## config.mk

```make
export PLATFORM = asap7
export DESIGN_NAME = key_press_counter
export DESIGN_NICKNAME = d
export VERILOG_FILES = /design/src/rtl/key_pkg.sv /design/src/rtl/key_debounce.sv /design/src/rtl/key_press_counter.sv
export SDC_FILE = /design/constraint.sdc
export NUM_CORES = 1
export LEC_CHECK = 0
export BUFFER_PORTS_ARGS = -buffer_cell BUFx2_ASAP7_75t_R
export CELL_PAD_IN_SITES_DETAIL_PLACEMENT = 1
export CELL_PAD_IN_SITES_GLOBAL_PLACEMENT = 1
export CORE_MARGIN = 1
export CORE_UTILIZATION = 31
export CORNER = BC
export CTS_BUF_LIST = BUFx8_ASAP7_75t_R
export DETAILED_ROUTE_END_ITERATION = 16
export GPL_TIMING_DRIVEN = 0
export PLACE_DENSITY_LB_ADDON = 0.25
export SLEW_MARGIN = 20
export SYNTH_ARGS = -nofsm -noshare
export SYNTH_HDL_FRONTEND = slang
export SYNTH_SLANG_ARGS = --single-unit
```

## constraint.sdc

```tcl
# times in ps, capacitances in fF
create_clock -name i_clk -period 260 [get_ports i_clk]
set_input_delay 52 -clock i_clk [delete_from_list [all_inputs] [get_ports i_clk]]
set_output_delay 52 -clock i_clk [all_outputs]
set_load 0.5 [all_outputs]
```

## src/rtl/key_pkg.sv

```systemverilog
// Shared definitions for the key press counter: debounce FSM encoding,
// default timing for a 50 MHz board clock, display digit geometry and the
// BCD increment helper used when KEY_PRESS_COUNTER_BCD_EN is defined.
package key_pkg;

   typedef enum logic [1:0] {
      ST_RELEASED     = 2'd0,
      ST_PRESS_WAIT   = 2'd1,
      ST_PRESSED      = 2'd2,
      ST_RELEASE_WAIT = 2'd3
   } key_state_e;

   // 20 ms of stability at 50 MHz
   localparam int DEFAULT_DEBOUNCE_CYCLES = 1000000;
   localparam int NIBBLE_W                = 4;
   localparam int NUM_DIGITS              = 4;
   localparam logic [NIBBLE_W-1:0] BCD_MAX = 4'd9;

   // Increment a four-digit packed BCD value with ripple carry; a digit at
   // (or above) 9 rolls to 0 and carries, so 9999 wraps to 0000.
   function automatic logic [NUM_DIGITS*NIBBLE_W-1:0] bcd_inc(
      input logic [NUM_DIGITS*NIBBLE_W-1:0] value
   );
      logic [NUM_DIGITS*NIBBLE_W-1:0] result;
      logic                           carry;
      result = value;
      carry  = 1'b1;
      for (int i = 0; i < NUM_DIGITS; i++) begin
         if (carry) begin
            if (value[i*NIBBLE_W +: NIBBLE_W] >= BCD_MAX) begin
               result[i*NIBBLE_W +: NIBBLE_W] = 4'd0;
               carry = 1'b1;
            end else begin
               result[i*NIBBLE_W +: NIBBLE_W] = value[i*NIBBLE_W +: NIBBLE_W] + 4'd1;
               carry = 1'b0;
            end
         end else begin
            result[i*NIBBLE_W +: NIBBLE_W] = value[i*NIBBLE_W +: NIBBLE_W];
         end
      end
      return result;
   endfunction

endpackage

```

## src/rtl/key_debounce.sv

```systemverilog
// Push-button debouncer: two-flop synchronizer on the raw active-low key,
// then a four-state FSM that accepts a new level only after it has been seen
// for DEBOUNCE_CYCLES consecutive clocks. Emits the debounced level and a
// one-clock strobe on each accepted release-to-press transition.
module key_debounce
   import key_pkg::*;
#(
   parameter int DEBOUNCE_CYCLES = DEFAULT_DEBOUNCE_CYCLES,
   parameter int CNT_W           = 24
) (
   input  logic i_clk,
   input  logic i_reset_n,
   input  logic i_key_n,
   output logic o_pressed,
   output logic o_press_pulse
);

   localparam logic [CNT_W-1:0] CNT_ZERO = {CNT_W{1'b0}};
   localparam logic [CNT_W-1:0] CNT_ONE  = {{(CNT_W-1){1'b0}}, 1'b1};
   localparam logic [CNT_W-1:0] CNT_LAST = CNT_W'(DEBOUNCE_CYCLES - 1);

   logic             sync1_r;
   logic             sync2_r;
   logic             key_s;
   key_state_e       state_r;
   logic [CNT_W-1:0] cnt_r;
   logic             pressed_r;
   logic             pulse_r;

   // Two-stage synchronizer; idles high (released) out of reset
   always_ff @(posedge i_clk or negedge i_reset_n) begin
      if (!i_reset_n) begin
         sync1_r <= 1'b1;
         sync2_r <= 1'b1;
      end else begin
         sync1_r <= i_key_n;
         sync2_r <= sync1_r;
      end
   end

   assign key_s = sync2_r;

   // Debounce FSM with stability counter; level and strobe are registered here
   always_ff @(posedge i_clk or negedge i_reset_n) begin
      if (!i_reset_n) begin
         state_r   <= ST_RELEASED;
         cnt_r     <= CNT_ZERO;
         pressed_r <= 1'b0;
         pulse_r   <= 1'b0;
      end else begin
         pulse_r <= 1'b0;
         case (state_r)
            ST_RELEASED: begin
               if (!key_s) begin
                  state_r <= ST_PRESS_WAIT;
                  cnt_r   <= CNT_ONE;
               end else begin
                  cnt_r   <= CNT_ZERO;
               end
            end
            ST_PRESS_WAIT: begin
               if (key_s) begin
                  state_r <= ST_RELEASED;
                  cnt_r   <= CNT_ZERO;
               end else if (cnt_r == CNT_LAST) begin
                  state_r   <= ST_PRESSED;
                  cnt_r     <= CNT_ZERO;
                  pressed_r <= 1'b1;
                  pulse_r   <= 1'b1;
               end else begin
                  cnt_r <= cnt_r + CNT_ONE;
               end
            end
            ST_PRESSED: begin
               if (key_s) begin
                  state_r <= ST_RELEASE_WAIT;
                  cnt_r   <= CNT_ONE;
               end else begin
                  cnt_r   <= CNT_ZERO;
               end
            end
            ST_RELEASE_WAIT: begin
               if (!key_s) begin
                  state_r <= ST_PRESSED;
                  cnt_r   <= CNT_ZERO;
               end else if (cnt_r == CNT_LAST) begin
                  state_r   <= ST_RELEASED;
                  cnt_r     <= CNT_ZERO;
                  pressed_r <= 1'b0;
               end else begin
                  cnt_r <= cnt_r + CNT_ONE;
               end
            end
            default: begin
               state_r   <= ST_RELEASED;
               cnt_r     <= CNT_ZERO;
               pressed_r <= 1'b0;
            end
         endcase
      end
   end

   assign o_pressed     = pressed_r;
   assign o_press_pulse = pulse_r;

endmodule

```

## src/rtl/key_press_counter.sv

```systemverilog
// Key press counter: debounces one active-low button and counts accepted
// presses in a 16-bit register shown as four nibbles for 7-segment decoders.
// Build option KEY_PRESS_COUNTER_BCD_EN switches the count to four BCD digits
// (0000..9999); by default it is plain binary (0000..FFFF, hex display).
module key_press_counter
   import key_pkg::*;
#(
   parameter int DEBOUNCE_CYCLES = DEFAULT_DEBOUNCE_CYCLES,
   parameter int CNT_W           = 24
) (
   input  logic                i_clk,
   input  logic                i_reset_n,
   input  logic                i_key_n,
   input  logic                i_clear,
   output logic                o_pressed,
   output logic                o_press_pulse,
   output logic [NIBBLE_W-1:0] o_val0,
   output logic [NIBBLE_W-1:0] o_val1,
   output logic [NIBBLE_W-1:0] o_val2,
   output logic [NIBBLE_W-1:0] o_val3
);

   localparam int COUNT_W = NUM_DIGITS * NIBBLE_W;

   logic               pulse_s;
   logic [COUNT_W-1:0] count_r;
   logic [COUNT_W-1:0] count_inc_s;

   key_debounce #(
      .DEBOUNCE_CYCLES (DEBOUNCE_CYCLES),
      .CNT_W           (CNT_W)
   ) u_debounce (
      .i_clk         (i_clk),
      .i_reset_n     (i_reset_n),
      .i_key_n       (i_key_n),
      .o_pressed     (o_pressed),
      .o_press_pulse (pulse_s)
   );

   assign o_press_pulse = pulse_s;

`ifdef KEY_PRESS_COUNTER_BCD_EN
   assign count_inc_s = bcd_inc(count_r);
`else
   assign count_inc_s = count_r + 16'd1;
`endif

   // Press counter; clear beats a coincident press, wrap is silent
   always_ff @(posedge i_clk or negedge i_reset_n) begin
      if (!i_reset_n) begin
         count_r <= 16'd0;
      end else if (i_clear) begin
         count_r <= 16'd0;
      end else if (pulse_s) begin
         count_r <= count_inc_s;
      end else begin
         count_r <= count_r;
      end
   end

   assign o_val0 = count_r[0*NIBBLE_W +: NIBBLE_W];
   assign o_val1 = count_r[1*NIBBLE_W +: NIBBLE_W];
   assign o_val2 = count_r[2*NIBBLE_W +: NIBBLE_W];
   assign o_val3 = count_r[3*NIBBLE_W +: NIBBLE_W];

endmodule

```

==> results of run 1 <==
[power by group through the flow]
stage                     clock network [mW]  registers, mW  logic [mW]
final                                  0.196          0.153      0.0227
after global routing                   0.209          0.153      0.0248
after CTS                              0.200          0.154      0.0230
after detailed placement                   0          0.157      0.0230
after global placement                     0          0.157      0.0227
after floorplan                            0          0.157      0.0148
[path summary, 6_finish.rpt]
path / start / endpoint / slack (ps) / depth (start not counted)
min in group asynchronous: i_reset_n / count_r[12]$_DFFE_PN0P_ / 38 / 1
setup reg to reg: u_debounce.cnt_r[0]$_DFF_PN0_ / u_debounce.cnt_r[10]$_DFF_PN0_ / 31 / 6
setup / recovery: u_debounce.cnt_r[0]$_DFF_PN0_ / u_debounce.cnt_r[10]$_DFF_PN0_ / 31 / 6
max in group asynchronous: i_reset_n / u_debounce.sync1_r$_DFF_PN1_ / 150 / 1
hold / removal: i_key_n / u_debounce.sync1_r$_DFF_PN1_ / 13 / 1
hold reg to reg: u_debounce.sync1_r$_DFF_PN1_ / u_debounce.key_s$_DFF_PN1_ / 30 / 1
[cell type report]
class | instances | area (µm²) | area share
tie | 46 | 2.01 | 0.0456
timing repair buffer | 21 | 1.53 | 0.0347
multi-input combinational | 162 | 17.4 | 0.393
buffer | 12 | 1.18 | 0.0267
tap | 80 | 2.33 | 0.0528
clock buffer | 6 | 1.05 | 0.0238
inverter | 27 | 1.18 | 0.0267
clock inverter | 1 | 0.0729 | 0.00165
sequential | 46 | 17.4 | 0.395
[kinds of logic after synthesis]
| logic type | synth area share |
|---|---|
| flip-flops | 0.469 |
| AO/OA/AOI/OAI | 0.0960 |
| XOR/XNOR | 0.0474 |
| AND/OR/NAND/NOR | 0.323 |
| buffers and inverters | 0.0635 |
| other | 0.00118 |
[state kept, by name, summed over array words and instances (netlist names)]
register	cells
u_debounce.key_s	1
u_debounce.sync1_r	1
u_debounce.cnt_r	24
count_r	16
u_debounce.o_pressed	1
u_debounce.state_r	2
u_debounce.o_press_pulse	1
[cell usage after synthesis]
cell and number:
BUFx2 7, AND5x1 6, AND4x1 3, OR2x2 15, DFFASRHQNx1 46, TIEHIx1 1, AO211x2 1, AOI21x1 3
OR3x1 13, OR4x1 8, OR3x2 1, AO21x1 5, OR4x2 2, OR5x1 11, AND3x1 10, XOR2x2 7
NOR2x1 6, OAI21x1 17, BUFx6f 4, AOI211x1 2, OR2x4 2, AND4x2 17, AND3x2 5, NAND2x1 13
AND2x2 7, XNOR2x2 4, OR3x4 2, AO32x1 1, OA21x2 1, BUFx3 1, INVx1 27
[routing by layer]
layer / GRT usage / vias up / part of all wire
M5: 0.0106 / 0 / 0.012
M7: 0 / - / 0
M6: 0 / 0 / 0
M2: 0.121 / 1444 / 0.40
M4: 0.0146 / 12 / 0.063
M1: - / 979 / -
M3: 0.121 / 79 / 0.52
[per-stage QoR]
stage	power, mW	instance area (µm²)	cells
floorplan	0.172	39.2	293
global placement	0.180	43.0	394
detailed placement	0.180	43.0	394
CTS	0.377	44.2	401
global route	0.387	44.2	401
finish	0.372	44.2	401
==> impl_results.md, run 1 <==
- First-pass GRT wire length: 1210 µm
- Nets: 325
- Maximum vdd ir drop: about 0.0031 V
- Reg clk slew, reported paths: between 10 and 15 ps
- Tmin final: 229 ps
- Routed length on M3: 384 µm
- Die W: 13.0 µm
- Die area: 168 µm²
- Diode count: 0
- Row count: 40
- Slowest stage cell, crit path: DFFASRHQNx1
- DRC Markers: 0
- GRT Total Usage: 0.0553
- Setup TNS: 0 ps
- Hold slack: 13.0 ps
- Pins Over Slew Limit: 0
- Port Buffers: 21
- CP top delay family: simple AND/OR/NAND/NOR gates
- Sink Count: 46
- Worst-margin pin slew: 162 ps
- DPL Wire Length: 538 µm
- Critical Path RT: between 200 and 300 ps
- Worst path cell trace: OR4x2, BUFx2, OR3x1, BUFx2, XOR2x2, AND3x2
- Initial Util: 0.316
- Total gr overflow: 0
- Crit path buffers/inverters: 2
- Fmax: 4360 MHz
- Drt first pass iters: 2
- WL/cell: around 1.8 µm
- Routed wire length: 734 µm
- Commonest cells after routing, fill and taps aside: DFFASRHQNx1 (46), TIEHIx1 (46), BUFx2 (28), INVx1 (27)
- Max incr delay on CP: 57 ps
- Clock power share: 0.526
- Die Ht: roughly 13 µm
- CP endpoint kind: flip-flop
- Critical-path maximum fanout: 9
- Routed Antenna Nets: 0
- Leakage: roughly 22 nW
- Final hold vios: 0
- Register area share after synthesis: 0.469
- Power per cell area: between 8000 and 9000 mW/mm²
- Power Internal: 262 µW
- # fillers: 701
- Setup violators final: 0
- Clock Latency Late Sink: 38 ps
- I/O pin count: 22
- DRT iter0 DRCs: 27
- Slew HR: 0.495
- Flop and latch count out of synthesis: 46
- Largest net degree at the start of global routing: 47
- Via count: 2514
- Clock Skew: 2.73 ps
- Vias per cell: ~6.3
- Final setup margin: between 30 and 40 ps
- Cts bufs inserted: 5
- M4 wire len: between 40 and 50 µm
- P_sw: 110 µW
- Final core occ: 0.375
- Syn. warnings: 1
- Resized Gates After CTS: 0
- Vias in the first global route: 2494
- Synth Area per Inst: ~0.15 µm²
- Top post-synthesis cells by area: DFFASRHQNx1 (47%), AND4x2 (5.3%), OAI21x1 (5.3%)
- Syn Std Cell Area: 37.2 µm²
- Post-CTS Setup Inserts: 0
- Post-synth top area share: 0.469
- Wire length on M2: 293 µm
- Core region area: 118 µm²
- Dpl ws: 34.6 ps
- CTS tree: done
- Maxcap violations: 0
- Cell count after synthesis: 248
- Yosys cell types: 31
- Routability Congestion: 0.529
- Kind of critical path: flip-flop to flip-flop
- Outcome: completed
- CP most frequent cell: BUFx2
- Final period util: 0.882
- Flop pwr share: 0.413
- CTS root buf: BUFx8
- CP Launch Type: flip-flop
- RSZ-0062 raised after global routing: no
- Leading area contributor after synthesis: DFFASRHQNx1
- Hold Crit Class: primary input to flip-flop
- Layout cell share with drive strength beyond 1: 0.324
- Longest Clk Path Bufs: 2
- Sw frac: 0.295
- Hold Buf Count CTS: 0
- CTS H-tree lvls: 2
- Logic gate share of total power: 0.061
- Syn-to-layout area delta: 18.7%
- Worst Path Arrival: approximately 250 ps
No activity file was read; power rests on OpenSTA's default activity.
==> inputs of run 2 (changes only) <==
--- a/config.mk
+++ b/config.mk
@@ -9,7 +9,7 @@
 export CELL_PAD_IN_SITES_DETAIL_PLACEMENT = 1
 export CELL_PAD_IN_SITES_GLOBAL_PLACEMENT = 1
 export CORE_MARGIN = 1
-export CORE_UTILIZATION = 31
+export CORE_UTILIZATION = 30
 export CORNER = BC
 export CTS_BUF_LIST = BUFx8_ASAP7_75t_R
 export DETAILED_ROUTE_END_ITERATION = 16
==> impl_results.md, run 2 (same netlist as run 1, synthesis figures left out) <==
- Outcome: completed
- Slowest stage cell, crit path: DFFASRHQNx1
- Top Registers: u_debounce.cnt_r x24, count_r x16, u_debounce.state_r x2
- FF-to-FF End: u_debounce.cnt_r[10]$_DFF_PN0_
- Tmin final: 230 ps
- Largest net degree at the start of global routing: 47
- Vias in the first global route: 2525
- Clock Latency Late Sink: 39 ps
- Worst-case reg-to-reg path depth: 6
- Critical Path RT: 284 ps
- Placed standard-cell area: 43.0 µm²
- I/O pin count: 22
- Maximum vdd ir drop: 0.00376 V
- Routed length on M3: 382 µm
- Power Internal: 249 µW
- Worst-margin pin slew: 160 ps
- Syn-to-layout area delta: 18.7%
- Port Buffers: 21
- Setup violators final: 0
- Resized Gates After CTS: 0
- Hold Crit Class: primary input to flip-flop
- Die area: around 170 µm²
- M4 wire len: 29 µm
- Hold EP: u_debounce.sync1_r$_DFF_PN1_
- Diode count: 0
- Power per cell area: between 8000 and 9000 mW/mm²
- Longest Clk Path Bufs: 2
- CTS tree: done
- Die W: 13.1 µm
- Row count: 40
- Maxcap violations: 0
- Flop pwr share: 0.417
- DRC Markers: 0
- CTS H-tree lvls: 2
- Max incr delay on CP: 58 ps
- Top reg by flops: u_debounce.cnt_r
- Leakage: 21.5 nW
- Cts bufs inserted: 5
- Setup TNS: 0 ps
- P_sw: 118 µW
- Nets: around 330
- Kind of critical path: flip-flop to flip-flop
- Die Ht: roughly 13 µm
- Via count: 2498
- CP endpoint kind: flip-flop
- Cell area after layout: 44.2 µm²
- Total gr overflow: 0
- WL/cell: 1.83 µm
- Reg clk slew, reported paths: 17 ps
- Sink Count: 46
- Hold Crit Depth: 1
- Initial Util: 0.311
- Vias per cell: 6.21
- Routed wire length: 734 µm
- CTS root buf: BUFx8
- Worst path cell trace: OR4x2, BUFx2, OR3x1, BUFx2, XOR2x2, AND3x2
- Hold Startpoint: i_key_n
- Logic gate share of total power: 0.062
- Final period util: 0.883
- DPL Wire Length: between 500 and 600 µm
- Max FFs per register: 24
- Pins Over Slew Limit: 0
- Drt first pass iters: 3
- Wire length on M2: 313 µm
- Core region area: 120 µm²
- GRT Total Usage: 0.0535
- Hold Buf Count CTS: 0
- Fmax: about 4400 MHz
- Internal reg-to-reg setup slack: approximately 30 ps
- CP most frequent cell: BUFx2
- Clock Skew: 3.16 ps
- First-pass GRT wire length: 1230 µm
- Final hold vios: 0
- Routability Congestion: 0.527
- RSZ-0062 raised after global routing: no
- Clock power share: 0.521
- Worst Path Arrival: 254 ps
- Slew HR: 0.501
- R2R Path Start: u_debounce.cnt_r[0]$_DFF_PN0_
- Commonest cells after routing, fill and taps aside: DFFASRHQNx1 (46), TIEHIx1 (46), BUFx2 (28), INVx1 (27)
- Critical-path maximum fanout: 9
- Sw frac: 0.321
- DRT iter0 DRCs: 72
- Routed Antenna Nets: 0
- CP Launch Type: flip-flop
- Pwr Total: 368 µW
- Post-CTS Setup Inserts: 0
- Layout cell share with drive strength beyond 1: 0.326
## run 2: cell types whose count changed in the layout (fill, tap and decap cells not counted), sizes merged
cell  previous run  this run
BUF             39        38
INV             28        30
## run 2: routing by layer
layer / part of all wire / global-route usage / vias up
M5: 0.012 / 0.00979 / 0
M4: 0.040 / 0.0122 / 10
M3: 0.52 / 0.115 / 66
M7: 0 / 0 / -
M6: 0 / 0 / 0
M2: 0.43 / 0.121 / 1442
M1: - / - / 980
## run 2: how the worst max path moves through the flow
stage | from | endpoint | slack, ps | cells after the start
floorplan | u_debounce.cnt_r[0]$_DFF_PN0_ | u_debounce.cnt_r[10]$_DFF_PN0_ | 46 | 6
global placement | u_debounce.cnt_r[12]$_DFF_PN0_ | u_debounce.cnt_r[21]$_DFF_PN0_ | 32 | 5
detailed placement | u_debounce.cnt_r[12]$_DFF_PN0_ | u_debounce.cnt_r[19]$_DFF_PN0_ | 33 | 5
CTS | u_debounce.cnt_r[12]$_DFF_PN0_ | u_debounce.cnt_r[21]$_DFF_PN0_ | 31 | 5
global route | u_debounce.cnt_r[12]$_DFF_PN0_ | u_debounce.cnt_r[21]$_DFF_PN0_ | 25 | 5
finish | u_debounce.cnt_r[0]$_DFF_PN0_ | u_debounce.cnt_r[10]$_DFF_PN0_ | 30 | 6
## run 2: layout make-up
| cell class | instances | area (µm²) |
|---|---|---|
| fill | 726 | 75.4 |
| sequential | 46 | 17.4 |
| multi-input combinational | 162 | 17.4 |
| tap | 80 | 2.33 |
| tie | 46 | 2.01 |
| timing repair buffer | 21 | 1.53 |
| buffer | 12 | 1.18 |
| inverter | 27 | 1.18 |
| clock buffer | 5 | 0.875 |
| clock inverter | 3 | 0.248 |
## run 2: stage by stage
stage	worst slack [ps]	hold slack, ps	util	instances
6_report	30.4	11.0	0.369	402
5_1_grt	24.9	10.5	0.369	402
4_1_cts	31.3	12.0	0.369	402
3_5_place_dp	33.5	31.4	0.360	394
3_3_place_gp	32.1	31.4	0.360	394
2_1_floorplan	46.2	26.2	-	293
## run 2: worst max-delay path, delay by kind of cell, from the launching register on
kind                      cells  cell delay (ps)
DFF                           1               58
and+or+nand+nor               3               78
buffers and inverters         2               47
xor gates and xnor gates      1               29
## run 2: power by group through the flow
stage          registers [mW]  clock network [mW]  logic, mW
5_1_grt                 0.153               0.204     0.0247
2_1_floorplan           0.157                   0     0.0148
3_3_place_gp            0.157                   0     0.0227
3_5_place_dp            0.157                   0     0.0228
6_report                0.153               0.192     0.0227
4_1_cts                 0.153               0.198     0.0227
